File: config.mk
export PLATFORM = ihp-sg13g2
export DESIGN_NAME = cle_serial_capture_flat
export DESIGN_NICKNAME = d
export VERILOG_FILES = /design/src/rtl/cle_serial_capture_pkg.sv /design/src/rtl/cle_serial_capture_if.sv /design/src/rtl/cle_serial_capture_idle_timer.sv /design/src/rtl/cle_serial_capture.sv /design/src/flat_wrapper.sv
export SDC_FILE = /design/constraint.sdc
export NUM_CORES = 1
export LEC_CHECK = 0
export ABC_AREA = 0
export BUFFER_PORTS_ARGS = -buffer_cell sg13g2_buf_4
export CAP_MARGIN = 0
export CORE_ASPECT_RATIO = 1.1
export CORE_MARGIN = 30
export CORE_UTILIZATION = 30
export CTS_BUF_LIST = sg13g2_buf_8
export DETAILED_ROUTE_END_ITERATION = 8
export PLACE_DENSITY = 0.56
export SETUP_SLACK_MARGIN = 0.02
export SLEW_MARGIN = 20
export SYNTH_ARGS = -nofsm -noshare
export SYNTH_HDL_FRONTEND = slang
export SYNTH_SLANG_ARGS = --single-unit
File: constraint.sdc
create_clock -name clk -period 1.5 [get_ports clk]
set_clock_uncertainty 0.05 [all_clocks]
set_input_delay 0.375 -clock clk [delete_from_list [all_inputs] [get_ports clk]]
set_output_delay 0.375 -clock clk [all_outputs]
set_load 0.01 [all_outputs]
File: src/rtl/cle_serial_capture_pkg.sv
// Shared types and constants for the CLE309 serial-line capture block.
// Defines the FSM state, the address-window decode and a counter-width helper.
package cle_cap_pkg;

    typedef enum logic {
        IDLE  = 1'b0,
        SHIFT = 1'b1
    } cap_state_e;

    // Serial-device read window: BA13=0, BA12=1
    localparam logic CLE_WIN_BA13 = 1'b0;
    localparam logic CLE_WIN_BA12 = 1'b1;

    // Bits needed to hold the values 0..n-1 (never less than one bit)
    function automatic int cnt_w(input int n);
        return (n <= 2) ? 1 : $clog2(n);
    endfunction

endpackage

File: src/rtl/cle_serial_capture_if.sv
// Host-side word stream of the serial capture block (valid/ready handshake).
// master = word producer, slave = host consumer.
interface cle_serial_capture_if #(
    parameter int DATA_W = 8
);
    logic [DATA_W-1:0] out_data;
    logic              out_valid;
    logic              out_ready;

    modport master (output out_data, output out_valid, input out_ready);
    modport slave  (input out_data, input out_valid, output out_ready);
endinterface

File: src/rtl/cle_serial_capture_idle_timer.sv
// Idle timer for partial frames: counts enabled cycles since the last clear
// and pulses expired in the TIMEOUT-th consecutive idle cycle.
module cle_idle_timer
    import cle_cap_pkg::*;
#(
    parameter int TIMEOUT = 1024
) (
    input  logic clk,
    input  logic rst_n,
    input  logic clr,
    input  logic en,
    output logic expired
);

    localparam int            CW   = cnt_w(TIMEOUT);
    localparam logic [CW-1:0] LAST = CW'(TIMEOUT - 1);

    logic [CW-1:0] cnt_q;
    logic [CW-1:0] cnt_d;

    always_comb begin
        cnt_d   = cnt_q;
        expired = en && !clr && (cnt_q == LAST);
        if (clr || !en || expired) begin
            cnt_d = '0;
        end else begin
            cnt_d = cnt_q + CW'(1);
        end
    end

    always_ff @(posedge clk or negedge rst_n) begin
        if (!rst_n) begin
            cnt_q <= '0;
        end else begin
            cnt_q <= cnt_d;
        end
    end

endmodule

File: src/rtl/cle_serial_capture.sv
// Captures the wired SDRD/p12 serial line on qualified bus reads, assembles
// DATA_W-bit words and offers them to the host with overrun and resync tracking.
module cle_serial_capture
    import cle_cap_pkg::*;
#(
    parameter int DATA_W    = 8,
    parameter bit MSB_FIRST = 1'b1,
    parameter int TIMEOUT   = 1024
) (
    input  logic                 clk,
    input  logic                 rst_n,
    input  logic                 bus_strb,
    input  logic                 sser_n,
    input  logic                 ba13,
    input  logic                 ba12,
    input  logic                 br_w,
    input  logic                 sdrd,
    cle_serial_capture_if.master host,
    output logic                 ovf,
    input  logic                 ovf_clr,
    output logic [7:0]           resync_cnt,
    output logic                 busy
);

    localparam int            BW       = cnt_w(DATA_W);
    localparam logic [BW-1:0] LAST_BIT = BW'(DATA_W - 1);

    cap_state_e        state_q, state_d;
    logic [DATA_W-1:0] shift_q, shift_d;
    logic [BW-1:0]     bit_cnt_q, bit_cnt_d;
    logic [DATA_W-1:0] out_data_q, out_data_d;
    logic              out_valid_q, out_valid_d;
    logic              ovf_q, ovf_d;
    logic [7:0]        resync_q, resync_d;
    logic              busy_q, busy_d;

    logic              cap;
    logic              expired;
    logic              complete;
    logic              drop;
    logic [DATA_W-1:0] shifted;

    cle_idle_timer #(
        .TIMEOUT (TIMEOUT)
    ) u_idle_timer (
        .clk     (clk),
        .rst_n   (rst_n),
        .clr     (cap),
        .en      (state_q == SHIFT),
        .expired (expired)
    );

    always_comb begin
        state_d     = state_q;
        shift_d     = shift_q;
        bit_cnt_d   = bit_cnt_q;
        out_data_d  = out_data_q;
        out_valid_d = out_valid_q;
        ovf_d       = ovf_q;
        resync_d    = resync_q;
        complete    = 1'b0;
        drop        = 1'b0;

        cap = bus_strb && !sser_n && (ba13 == CLE_WIN_BA13)
              && (ba12 == CLE_WIN_BA12) && br_w;

        if (MSB_FIRST) begin
            shifted = {shift_q[DATA_W-2:0], sdrd};
        end else begin
            shifted = {sdrd, shift_q[DATA_W-1:1]};
        end

        // A capture in the expiry cycle takes priority over the resync
        if (cap) begin
            if (bit_cnt_q == LAST_BIT) begin
                complete  = 1'b1;
                shift_d   = '0;
                bit_cnt_d = '0;
                state_d   = IDLE;
            end else begin
                shift_d   = shifted;
                bit_cnt_d = bit_cnt_q + BW'(1);
                state_d   = SHIFT;
            end
        end else if (expired) begin
            shift_d   = '0;
            bit_cnt_d = '0;
            state_d   = IDLE;
            if (resync_q != 8'hFF) begin
                resync_d = resync_q + 8'd1;
            end
        end

        // Holding register: a pop in the completion cycle frees room for the new word
        if (complete) begin
            if (!out_valid_q || host.out_ready) begin
                out_data_d  = shifted;
                out_valid_d = 1'b1;
            end else begin
                drop = 1'b1;
            end
        end else if (out_valid_q && host.out_ready) begin
            out_valid_d = 1'b0;
        end

        if (drop) begin
            ovf_d = 1'b1;
        end else if (ovf_clr) begin
            ovf_d = 1'b0;
        end

        busy_d = (state_d == SHIFT);
    end

    always_ff @(posedge clk or negedge rst_n) begin
        if (!rst_n) begin
            state_q     <= IDLE;
            shift_q     <= '0;
            bit_cnt_q   <= '0;
            out_data_q  <= '0;
            out_valid_q <= 1'b0;
            ovf_q       <= 1'b0;
            resync_q    <= 8'd0;
            busy_q      <= 1'b0;
        end else begin
            state_q     <= state_d;
            shift_q     <= shift_d;
            bit_cnt_q   <= bit_cnt_d;
            out_data_q  <= out_data_d;
            out_valid_q <= out_valid_d;
            ovf_q       <= ovf_d;
            resync_q    <= resync_d;
            busy_q      <= busy_d;
        end
    end

    assign host.out_data  = out_data_q;
    assign host.out_valid = out_valid_q;
    assign ovf            = ovf_q;
    assign resync_cnt     = resync_q;
    assign busy           = busy_q;

endmodule

File: src/flat_wrapper.sv
// flat-port wrapper written by rule: the top's interface ports become plain ports
module cle_serial_capture_flat import cle_cap_pkg::*;
#(
    parameter int DATA_W    = 8,
    parameter bit MSB_FIRST = 1'b1,
    parameter int TIMEOUT   = 1024
)
  (clk, rst_n, bus_strb, sser_n, ba13, ba12, br_w, sdrd, ovf, ovf_clr, resync_cnt, busy, host_out_data, host_out_valid, host_out_ready);
  cle_serial_capture_if #(.DATA_W(DATA_W)) host_i ();
  input  logic clk;
  input  logic rst_n;
  input  logic bus_strb;
  input  logic sser_n;
  input  logic ba13;
  input  logic ba12;
  input  logic br_w;
  input  logic sdrd;
  output logic ovf;
  input  logic ovf_clr;
  output logic [7:0] resync_cnt;
  output logic busy;
  output wire logic [$bits(host_i.out_data)-1:0] host_out_data;
  output wire logic [$bits(host_i.out_valid)-1:0] host_out_valid;
  input wire logic [$bits(host_i.out_ready)-1:0] host_out_ready;
  assign host_out_data = host_i.out_data;
  assign host_out_valid = host_i.out_valid;
  assign host_i.out_ready = host_out_ready;
  cle_serial_capture #(.DATA_W(DATA_W), .MSB_FIRST(MSB_FIRST), .TIMEOUT(TIMEOUT)) u_core (.clk(clk), .rst_n(rst_n), .bus_strb(bus_strb), .sser_n(sser_n), .ba13(ba13), .ba12(ba12), .br_w(br_w), .sdrd(sdrd), .host(host_i), .ovf(ovf), .ovf_clr(ovf_clr), .resync_cnt(resync_cnt), .busy(busy));
endmodule
; ---- After elaboration in Yosys (flattened, before gate mapping)
; Cells that the tools add are included.
; Widths: inputs -> output; s select.
[op_classes]
n_mul = 0
n_addsub = 3
magnitude_cmp = 0
eq_ne = 4
div_mod_pow = 0
reduce_logical = 20
n_bitwise = 2
n_mux = 19
shifts = 0
[op_table]
columns = op, n
row1 = $mux 7, 3
row2 = $mux 1, 12
row3 = $add 10x1->10 const B, 1
row4 = $eq 10x10->1 const B, 1
row5 = $mux 10, 1
row6 = $mux 3, 3
row7 = $add 8x1->8 const B, 1
row8 = $ne 8x8->1 const B, 1
row9 = $logic_and 1x1->1, 7
row10 = $reduce_bool 2->1, 3
row11 = $logic_not 1->1, 4
row12 = $reduce_and 2->1, 2
row13 = $add 3x1->3 const B, 1
row14 = $eq 3x3->1 const B, 1
row15 = $logic_or 1x1->1, 3
row16 = $reduce_and 3->1, 1
row17 = $ne 2x2->1 const B, 1
row18 = $not 1->1, 2
[totals]
elab_cells = 56
ram_bits = 0
latchBits = 0
register_bits = 39
rom_bits = 0
n_memories = 0
in_bits = 10

; ---- Logic depth before layout (Yosys ltp)
; Gate-level depths: netlist of run 1.
[logic_depth]
depth_word = 10
ltp_mapped = 6
mapped_depth_nobuf = 4

; ---- Modules after synthesis
; Synthesis of run 1 repeated with hierarchy kept, for this count alone.
[hier_totals]
hier_cells = 168
hier_area_um2 = 3287.7
[by_module_without_submodules]
columns = module, area_each_um2, cells_per_inst, instances
row1 = cle_serial_capture, 2387.8, 118, 1
row2 = cle_idle_timer, 899.9, 50, 1

; ---- Worst setup path after synthesis of run 1
; OpenSTA, ideal clock, no wires.
[synth_timing]
kind = input -> register
start = input sser_n
end = register u_core.out_data_q[0], in the netlist u_core.host.out_data[0]
arrival_time_ps = 1053
path_stages = 5
slack_ps = 275
path_cell_list = nand3b_1 -> or3_1 -> nor2b_1 -> buf_2 -> mux2_1
[synth_between]
elab_chain_len = 7
[synth_lines]
columns = item, line
row1 = "start, declared", flat_wrapper.sv:13  ; input logic sser_n;
row2 = $logic_not 1->1, cle_serial_capture.sv:64  ; cap = bus_strb && !sser_n && (ba13 == CLE_WIN_BA13)
row3 = $logic_and 1x1->1 (2 in series), cle_serial_capture.sv:64
row4 = $logic_and 1x1->1 (2 in series), cle_serial_capture.sv:65  ; && (ba12 == CLE_WIN_BA12) && br_w;
row5 = $mux 1, cle_serial_capture.sv:74  ; if (cap) begin
row6 = $reduce_and 2->1 (no source line), -
row7 = "end signal, assigned", cle_serial_capture.sv:129  ; out_data_q <= out_data_d;
row8 = "end, declared", cle_serial_capture.sv:31  ; logic [DATA_W-1:0] out_data_q, out_data_d;
; No other way between the ends.
; A chain may end at the register's enable or synchronous reset.

; ---- Worst setup path after layout of run 1
[layout_timing]
start = register u_core.u_idle_timer.cnt_q[0]
end = register u_core.bit_cnt_q[1]
[layout_between]
elab_chain_len = 3
[layout_lines]
columns = item, line
row1 = "start, declared", cle_serial_capture_idle_timer.sv:18  ; logic [CW-1:0] cnt_q;
row2 = "start signal, assigned", cle_serial_capture_idle_timer.sv:35  ; cnt_q <= cnt_d;
row3 = $eq 10x10->1, cle_serial_capture_idle_timer.sv:23  ; expired = en && !clr && (cnt_q == LAST);
row4 = $logic_and 1x1->1, cle_serial_capture_idle_timer.sv:23
row5 = $reduce_bool 2->1 (no source line), -
row6 = "end signal, assigned", cle_serial_capture.sv:128  ; bit_cnt_q <= bit_cnt_d;
row7 = "end, declared", cle_serial_capture.sv:30  ; logic [BW-1:0] bit_cnt_q, bit_cnt_d;
; No other way between the ends.

==> metrics.md, run 1 <==
| Metric | Value |
|---|---|
| Initial DRC Count | 46 |
| Post-synthesis instance area | 3200 sq um |
| Average cell area after synthesis | 20.6 sq um |
| Post-cts hold buffer count | 0 |
| Critical path buffers and inverters | 1 |
| Well Taps | 0 |
| Via count | 1162 |
| TritonCTS clock tree | done |
| Library cell used as clock root buffer | sg13g2_buf_8 |
| Top library cells by usage in the layout, fill and taps aside | sg13g2_dfrbpq_1, sg13g2_buf_4, sg13g2_buf_1 |
| Clock input transition at the sequential cells of the worst setup and hold paths | 0.03 ns |
| P_leak | 422 nW |
| Most common cell after layout, fill and taps aside | sg13g2_dfrbpq_1 |
| Antenna Diode Count | 0 |
| Maximum frequency from static timing analysis | 814 MHz |
| Cell Count, Final, Fillers Out | 204 |
| Total Nets Final | 215 |
| Number of inserted filler cells in the final layout | 665 |
| Buffers added on ports | 28 |
| Core footprint | 10400 sq um |
| Result of the run | finished, final reports clean |
| Pins over their fanout limit | 0 |
| Period utilisation layout | 0.819 |
| Wire length of the first global-routing pass | 8340 microns |
| Minimum period implied by the final worst setup slack | 1.23 ns |
| Clock network fraction of design power | 0.300 |
| Final Routed Wirelength | 5460 microns |
| Required time of the critical path | 1.49 ns |
| Pre-antenna DRT Iters | 2 |
| Pin slew with the least headroom to its limit | 0.241 ns |
| Maximum ir drop on the vdd rail | 5.96 mV |
| Die area | 26600 sq um |
| Starting Density | 0.308 |
| Number of violations of the max-capacitance limit | 0 |
| CTS HTree Levels | 3 |
| Fraction of power spent switching nets | 0.156 |
| Final-layout setup total negative slack | 0 ns |
| Resize count post-CTS | 0 |
| RSZ-0062 raised after global routing | false |
| Metal3 WL | 2520 microns |
| TritonCTS Buffers | 9 |
| Global-route congestion overflow total | 0 |
| Switching Power | 0.000366 W |
| Warnings from Yosys | 1 |
| # Post-CTS Setup Buffers | 0 |
| Layout cell share with drive strength beyond 1 | 0.235 |
| Antenna violations before repair | 0 |
| Startpoint Class | flip-flop |
| Reg power frac | 0.648 |
| Portion of the post-synthesis area used by sequential elements | 0.598 |
| Maximum number of pins on one net before global-route repair | 9 |
| RePlAce Congestion | 0.494 |
| Clock latency on the worst-skew pair | 0.17 ns |
| Max Transition Viols Final | 0 |
| Internal power summed over all cells | 0.00199 W |
| Number of instances in the synthesized netlist | 155 |
| Detailed placer's ending HPWL | 4240 microns |
| Final antenna-violating net count | 0 |
| Worst hold-check path type | reg -> reg |
| Post-synth cell types | 27 |
| Critical-path top delay cell | sg13g2_dfrbpq_1 |
| Final setup fails | 0 |
| Via-to-Cell Ratio | 5.70 |
| Layout Area Growth over Synthesis | 21.4% |
| Setup crit end kind | flip-flop |
| Family with the most delay on the worst path | simple AND/OR/NAND/NOR gates |
| # IOs | 29 |
| Vias in the first global route | 1325 |
| Flops & latches, synth | 39 |
| Average routed wire per standard cell | 26.8 microns |
| Net count of the mapped netlist | 165 |
| Die X | 158 microns |
| Final count of hold timing violations | 0 |
| Layout Utilization | 0.374 |
| Cell-by-cell trace of the critical path | and4_1, nand4_1, buf_1, nand2b_1, a22oi_1 |
| Data arrival time of the critical path | 1.22 ns |
| Pwr per Cell Area | 607 nW/um^2 |
| Routed wl Metal4 | 17 microns |
| Wire length on Metal2 | 2920 microns |
| Combinational fraction of design power | 0.053 |
| Largest buffer count on any clock path | 2 |
| Crit path largest cell delay | 0.23 ns |
| Maximum net fanout on the critical path | 8 |
| Row cnt | 28 |
| Total GRT Usage | 0.0288 |
| Critical path class | reg -> reg |
| Normalized max-slew margin | 0.904 |
| Placed cells | 194 |
| Die boundary height | 168 microns |
| Total DRC errors in the routed layout | 0 |
| Number of sinks driven by the clock tree | 39 |
sequential cells by signal (all words and copies together), names as in the netlist:
| register | cells |
|---|---|
| u_core.host.out_data | 8 |
| u_core.u_idle_timer.cnt_q | 10 |
| u_core.host.out_valid | 1 |
| u_core.bit_cnt_q | 3 |
| u_core.shift_q | 7 |
| u_core.resync_cnt | 8 |
| u_core.ovf | 1 |
| u_core.state_q | 1 |
layout make-up:
cell class	instances	area (sq um)	share of cell area
Multi-Input combinational cell	101	1170	0.301
Clock inverter	1	5.44	0.00140
Timing Repair Buffer	44	528	0.136
Clock buffer	9	212	0.0547
Sequential cell	39	1910	0.493
Inverter	10	54.4	0.0140
synthesized netlist by cell type:
| master | number | area (sq um) |
|---|---|---|
| sg13g2_or3_1 | 1 | 12.7 |
| sg13g2_inv_1 | 10 | 54.4 |
| sg13g2_nor4_2 | 6 | 131 |
| sg13g2_o21ai_1 | 12 | 109 |
| sg13g2_xor2_1 | 10 | 145 |
| sg13g2_nor2b_1 | 1 | 9.07 |
| sg13g2_and4_1 | 3 | 43.5 |
| sg13g2_nor2_2 | 2 | 21.8 |
| sg13g2_a22oi_1 | 1 | 10.8 |
| sg13g2_mux2_1 | 9 | 163 |
| sg13g2_nor3_1 | 1 | 9.07 |
| sg13g2_nand4_1 | 4 | 43.5 |
| sg13g2_buf_4 | 1 | 14.5 |
| sg13g2_and2_1 | 2 | 18.1 |
| sg13g2_or2_1 | 1 | 9.07 |
| sg13g2_nand2_1 | 11 | 79.8 |
| sg13g2_a21o_1 | 1 | 12.7 |
| sg13g2_a21oi_1 | 1 | 9.07 |
| sg13g2_dfrbpq_1 | 39 | 1910 |
| sg13g2_nand2b_1 | 6 | 54.4 |
| sg13g2_buf_8 | 1 | 23.6 |
| sg13g2_xnor2_1 | 5 | 72.6 |
| sg13g2_nor2_1 | 11 | 79.8 |
| sg13g2_buf_1 | 1 | 7.26 |
| sg13g2_buf_2 | 2 | 18.1 |
| sg13g2_nand3_1 | 9 | 81.6 |
| sg13g2_nand3b_1 | 4 | 50.8 |
worst register-to-register path, stage by stage, from the launching register on:
cell and delay, ns:
sg13g2_dfrbpq_1 0.23, sg13g2_and4_1 0.19, sg13g2_nand4_1 0.12, sg13g2_buf_1 0.20
sg13g2_nand2b_1 0.22, sg13g2_a22oi_1 0.09
logic make-up (layout without fill, tap and decap cells):
family	after synthesis	after routing	synth area share
mux	9	9	0.0511
buf+inv	15	64	0.0369
flops	39	39	0.598
simple gates	62	62	0.202
compound gates	15	15	0.0443
xor+xnor	15	15	0.0681
worst paths after layout:
path	startpoint	endpoint	slack, ns	cells after the start
worst max-delay path	u_core.u_idle_timer.cnt_q[0]	u_core.bit_cnt_q[1]	0.27	5
worst min-delay path	u_core.shift_q[4]	u_core.shift_q[5]	0.25	2
worst max register to register	u_core.u_idle_timer.cnt_q[0]	u_core.bit_cnt_q[1]	0.27	5
worst min register to register	u_core.shift_q[4]	u_core.shift_q[5]	0.25	2
max in group asynchronous	rst_n	u_core.u_idle_timer.cnt_q[1]	0.65	3
min in group asynchronous	rst_n	u_core.shift_q[1]	0.36	1
layer usage:
metal   up-vias  share of wire  GRT usage
Metal1      657              -          -
Metal2      501           0.53     0.0702
Metal3        4           0.46     0.0475
Metal4        0         0.0031          0
Metal5        -              0          0
power groups by stage:
stage / combinational, W / clock (W) / sequential (W)
2_1_floorplan: 0.0000676 / 0 / 0.00153
3_3_place_gp: 0.000124 / 0 / 0.00154
3_5_place_dp: 0.000126 / 0 / 0.00154
4_1_cts: 0.000127 / 0.000723 / 0.00152
5_1_grt: 0.000140 / 0.000757 / 0.00153
6_report: 0.000124 / 0.000705 / 0.00152
through the flow:
step / area [sq um] / hold slack [ns] / worst slack, ns / power, W
6_report: 3880 / 0.246 / 0.271 / 0.00235
3_3_place_gp: 3660 / 0.237 / 0.170 / 0.00166
5_1_grt: 3880 / 0.263 / 0.164 / 0.00243
4_1_cts: 3880 / 0.248 / 0.272 / 0.00237
2_1_floorplan: 3200 / 0.224 / 0.275 / 0.00159
3_5_place_dp: 3660 / 0.240 / 0.131 / 0.00166
Power figures use the tool's default switching activity.
==> inputs of run 2 (changes only) <==
- PLACE_DENSITY: 0.56 -> 0.58
- clock period: 1.5 -> 1 ns (I/O delays scaled with it)
==> metrics.md, run 2 (synthesis gave the netlist of run 1 again) <==
| Metric | Value |
|---|---|
| Largest register FFs | 10 |
| Layout Utilization | 0.416 |
| Final antenna-violating net count | 0 |
| Top reg by flops | u_core.u_idle_timer.cnt_q |
| Pre-antenna DRT Iters | 4 |
| Largest buffer count on any clock path | 2 |
| Maximum ir drop on the vdd rail | 10.1 mV |
| Average routed wire per standard cell | 24.0 microns |
| Clock network fraction of design power | 0.305 |
| Antenna violations before repair | 0 |
| Minimum setup slack in the final design | -0.0784 ns |
| Maximum number of pins on one net before global-route repair | 9 |
| RSZ-0062 raised after global routing | true |
| Well Taps | 0 |
| Layout cell share with drive strength beyond 1 | 0.303 |
| Pins over their fanout limit | 0 |
| Post-cts hold buffer count | 0 |
| Placed cells | 220 |
| Max Transition Viols Final | 0 |
| Vias in the first global route | 1414 |
| Number of violations of the max-capacitance limit | 0 |
| Failing checks | setup timing |
| Antenna Diode Count | 0 |
| Worst Setup Slack post-DPL | -0.163 ns |
| Crit path largest cell delay | 0.19 ns |
| Startpoint Class | flip-flop |
| Reg power frac | 0.628 |
| Data arrival time of the critical path | 1.08 ns |
| Setup crit end kind | flip-flop |
| Pin slew with the least headroom to its limit | 0.204 ns |
| Buffers added on ports | 28 |
| Most common cell after layout, fill and taps aside | sg13g2_buf_1 |
| Maximum net fanout on the critical path | 3 |
| Minimum period implied by the final worst setup slack | 1.08 ns |
| Global-route congestion overflow total | 0 |
| RePlAce Congestion | 0.500 |
| Switching Power | 0.000586 W |
| Die boundary height | 168 microns |
| Total Nets Final | 249 |
| Wire length of the first global-routing pass | 9060 microns |
| Result of the run | complete, but fails checks |
| Cell-by-cell trace of the critical path | and4_1, nand4_1, nor4_2, mux2_1 |
| P_leak | 405 nW |
| Critical path class | reg -> reg |
| Core footprint | 10400 sq um |
| Die area | 26600 sq um |
| Clock latency on the worst-skew pair | 0.17 ns |
| Critical-path top delay cell | sg13g2_dfrbpq_2 |
| # IOs | 29 |
| Starting Density | 0.308 |
| TritonCTS clock tree | done |
| Worst hold-check path type | in -> reg |
| Final-layout setup total negative slack | -0.785 ns |
| Cell Count, Final, Fillers Out | 244 |
| Final count of hold timing violations | 0 |
| Maximum frequency from static timing analysis | 927 MHz |
| Period utilisation layout | 1.08 |
| Top library cells by usage in the layout, fill and taps aside | sg13g2_buf_1, sg13g2_dfrbpq_1, sg13g2_buf_4 |
| Combinational fraction of design power | 0.067 |
| Via count | 1332 |
| Die X | 158 microns |
| Via-to-Cell Ratio | 5.46 |
| Number of sinks driven by the clock tree | 39 |
| Library cell used as clock root buffer | sg13g2_buf_8 |
| Internal power summed over all cells | 0.00303 W |
| Initial DRC Count | 66 |
| Row cnt | 28 |
| TritonCTS Buffers | 9 |
| Fraction of power spent switching nets | 0.162 |
| Final setup fails | 21 |
| Detailed placer's ending HPWL | 4480 microns |
| Design area | 4310 sq um |
| Pwr per Cell Area | 838 nW/um^2 |
| CTS HTree Levels | 3 |
| Total GRT Usage | 0.0304 |
| Instance area after placement | 3920 sq um |
| Total DRC errors in the routed layout | 0 |
| Normalized max-slew margin | 0.919 |
| Required time of the critical path | 1.00 ns |
| Clock input transition at the sequential cells of the worst setup and hold paths | 0.03 ns |
| Layout Area Growth over Synthesis | 35.0% |
| Final Routed Wirelength | 5850 microns |
## run 2: power groups by stage
stage	sequential (W)	clock (W)	combinational [W]
floorplan	0.00229	0	0.000104
detailed placement	0.00229	0	0.000237
finish	0.00227	0.00110	0.000242
CTS	0.00227	0.00113	0.000240
global route	0.00228	0.00119	0.000270
global placement	0.00229	0	0.000232
## run 2: critical path: cells and delay by family (launching register included)
| family | cells | cell delay [ns] |
|---|---|---|
| flip-flops | 1 | 0.19 |
| multiplexers | 1 | 0.19 |
| AND/OR/NAND/NOR | 3 | 0.53 |
## run 2: worst paths after layout
| check | start | to | slack (ns) | cells past startpoint |
|---|---|---|---|---|
| hold reg to reg | u_core.ovf | u_core.ovf | 0.24 | 2 |
| min in group asynchronous | rst_n | u_core.bit_cnt_q[0] | 0.23 | 1 |
| setup / recovery | u_core.u_idle_timer.cnt_q[7] | u_core.resync_cnt[6] | -0.08 | 4 |
| setup reg to reg | u_core.u_idle_timer.cnt_q[7] | u_core.resync_cnt[6] | -0.08 | 4 |
| hold / removal | sdrd | u_core.shift_q[0] | 0.21 | 3 |
| max in group asynchronous | rst_n | u_core.host.out_data[4] | 0.41 | 2 |
## run 2: final cells by class
class                           count  area (sq um)
Clock inverter                      7          38.1
Timing Repair Buffer               78           889
Clock buffer                        9           212
Sequential cell                    39          1930
Inverter                           10          54.4
Fill cell                         633          6050
Multi-Input combinational cell    101          1190
## run 2: metal layers
metal,routed length [microns],global-route usage,up-vias
Metal3,2690,0.0500,12
Metal4,61,0,0
Metal5,0,0,-
Metal2,3100,0.0744,580
Metal1,-,-,740
## run 2: repair_timing
item,CTS,global route
setup endpoints to repair,25,30
pin swaps,10,7
setup buffers,30,7
hold endpoints to repair,0,0
gates resized for setup,5,15
## run 2: through the flow
stage / power, W / hold WS (ns)
finish: 0.00362 / 0.213
global route: 0.00374 / 0.207
CTS: 0.00364 / 0.206
detailed placement: 0.00252 / 0.236
global placement: 0.00252 / 0.235
floorplan: 0.00240 / 0.209
==> inputs of run 3 (changes only) <==
- ABC_AREA: 0 -> 1
- BUFFER_PORTS_ARGS: -buffer_cell sg13g2_buf_4 -> -buffer_cell sg13g2_buf_2
==> metrics.md, run 3 <==
| Metric | Value |
|---|---|
| Minimum setup slack in the final design | -0.254 ns |
| Warnings from Yosys | 1 |
| Worst path most repeated cell | sg13g2_nor3_2 |
| Well Taps | 0 |
| Minimum hold slack | 0.180 ns |
| Flops & latches, synth | 39 |
| Library cell used as clock root buffer | sg13g2_buf_8 |
| Flip-flop cell with the highest count after synthesis | sg13g2_dfrbpq_1 |
| Row cnt | 28 |
| Cell-by-cell trace of the critical path | nand3_1, nor3_2, nand4_1, nor3_2, buf_2, nand2b_2, buf_8, nand2b_1 |
| Period utilisation layout | 1.25 |
| Top library cells by usage in the layout, fill and taps aside | sg13g2_buf_1, sg13g2_nand2_1, sg13g2_buf_2, sg13g2_dfrbpq_1, sg13g2_inv_1 |
| Antenna violations before repair | 0 |
| Data arrival time of the critical path | 1.26 ns |
| P_leak | 402 nW |
| Pre-antenna DRT Iters | 4 |
| Maximum frequency from static timing analysis | 798 MHz |
| Total Nets Final | 299 |
| Failing checks | setup timing |
| Post-synthesis cell type with the largest combined area | sg13g2_dfrbpq_1 |
| Most common cell after layout, fill and taps aside | sg13g2_buf_1 |
| Detailed placer's ending HPWL | 4460 microns |
| Top reg by flops | u_core.u_idle_timer.cnt_q |
| Maximum net fanout on the critical path | 6 |
| Dominant cells by area after synthesis | sg13g2_dfrbpq_1, sg13g2_nand2_1, sg13g2_nand3_1 |
| Wire length of the first global-routing pass | 9960 microns |
| Initial DRC Count | 94 |
| Crit path largest cell delay | 0.19 ns |
| Critical-path top delay cell | sg13g2_dfrbpq_2 |
| Final-layout setup total negative slack | -6.43 ns |
| Number of violations of the max-capacitance limit | 0 |
| RSZ-0062 raised after global routing | true |
| Pwr per Cell Area | 832 nW/um^2 |
| Dominant cell by count in the synthesized netlist | sg13g2_nand2_1 |
| Die X | 159 microns |
| Post-synth cell types | 21 |
| Largest buffer count on any clock path | 2 |
| Portion of the post-synthesis area used by sequential elements | 0.595 |
| Proportion of netlist area held by the largest area contributor | 0.595 |
| Average routed wire per standard cell | 20.9 microns |
| TritonCTS clock tree | done |
| Worst hold-check path type | in -> reg |
| Result of the run | complete, but fails checks |
| Via count | 1535 |
| Startpoint Class | flip-flop |
| RePlAce Congestion | 0.504 |
| Max Transition Viols Final | 0 |
| Layout Area Growth over Synthesis | 36.2% |
| Critical path class | reg -> reg |
| Pin slew with the least headroom to its limit | 0.175 ns |
| Clock latency on the worst-skew pair | 0.18 ns |
| Top post-synthesis cells by count | sg13g2_nand2_1, sg13g2_dfrbpq_1, sg13g2_inv_1 |
| Buffers added on ports | 28 |
| Die boundary height | 169 microns |
| TritonCTS Buffers | 9 |
| CTS HTree Levels | 3 |
| Antenna Diode Count | 0 |
| Final antenna-violating net count | 0 |
| Average cell area after synthesis | 17.0 sq um |
| Final setup fails | 29 |
| Number of sinks driven by the clock tree | 39 |
| Via-to-Cell Ratio | 5.22 |
| Final count of hold timing violations | 0 |
| Pins over their fanout limit | 0 |
| Required time of the critical path | 1.01 ns |
| Maximum number of pins on one net before global-route repair | 9 |
| Setup crit end kind | flip-flop |
| Vias in the first global route | 1674 |
| Die area | 26700 sq um |
| Post-synthesis instance area | 3210 sq um |
| Number of instances in the synthesized netlist | 189 |
| Net count of the mapped netlist | 199 |
| Post-cts hold buffer count | 0 |
| Starting Density | 0.308 |
| Total GRT Usage | 0.0339 |
| Clock input transition at the sequential cells of the worst setup and hold paths | 0.03 ns |
| Largest register FFs | 10 |
| Core footprint | 10400 sq um |
| Global-route congestion overflow total | 0 |
| Maximum ir drop on the vdd rail | 6.74 mV |
| Placed cells | 266 |
| Normalized max-slew margin | 0.930 |
| # IOs | 29 |
| Layout cell share with drive strength beyond 1 | 0.289 |
| Total DRC errors in the routed layout | 0 |
| Minimum period implied by the final worst setup slack | 1.25 ns |
| Final Routed Wirelength | 6130 microns |
| Cell Count, Final, Fillers Out | 294 |
[run 3: kinds of logic (layout without fill, tap and decap cells)]
group,Yosys count,in the layout,share of synthesized area
simple gates,107,107,0.282
flops,39,39,0.595
buf+inv,29,134,0.0593
mux,8,8,0.0452
compound gates,5,5,0.0141
xor+xnor,1,1,0.00452
[run 3: worst paths after layout]
path                                                   start                    to  slack [ns]  cells past startpoint
worst min register to register                    u_core.ovf            u_core.ovf        0.25                      2
worst max-delay path            u_core.u_idle_timer.cnt_q[1]        u_core.state_q       -0.25                      8
max in group asynchronous                              rst_n            u_core.ovf        0.41                      2
worst max register to register  u_core.u_idle_timer.cnt_q[1]        u_core.state_q       -0.25                      8
worst min-delay path                                 ovf_clr            u_core.ovf        0.18                      2
min in group asynchronous                              rst_n  u_core.resync_cnt[5]        0.39                      2
[run 3: through the flow]
stage,utilization,instance area [sq um],power [W],setup WS [ns]
detailed placement,0.375,3900,0.00251,-0.290
global placement,0.375,3900,0.00250,-0.267
global route,0.420,4370,0.00376,-0.359
floorplan,-,3240,0.00238,-0.225
CTS,0.415,4330,0.00366,-0.222
finish,0.420,4370,0.00364,-0.254
[run 3: timing repair]
item	in CTS	in global routing
setup buffers	11	4
endpoints found under the setup margin	37	38
gates resized for setup	13	14
hold endpoints to repair	0	0
pin swaps	7	7
[run 3: power by group]
group	internal [W]	switching, W
Clock	0.000681	0.000432
Sequential	0.00223	0.0000389
Combinational	0.000116	0.000140
[run 3: final cells by class]
class,count,area [sq um]
timing repair buffer,93,846
inverter,25,151
clock buffer,9,212
sequential,39,1910
fill,638,6040
clock inverter,7,38.1
multi-input combinational,121,1210
[run 3: per-layer routing]
| metal | vias to the layer above | GRT usage | routed length (microns) |
|---|---|---|---|
| Metal1 | 850 | - | - |
| Metal2 | 671 | 0.0868 | 3370 |
| Metal3 | 14 | 0.0527 | 2730 |
| Metal4 | 0 | 0 | 39 |
| Metal5 | - | 0 | 0 |
[run 3: worst max-delay path, delay by kind of cell (launching register included)]
kind                   cells  cell delay [ns]
and+or+nand+nor            6             0.67
buffers and inverters      2             0.22
DFF                        1             0.19
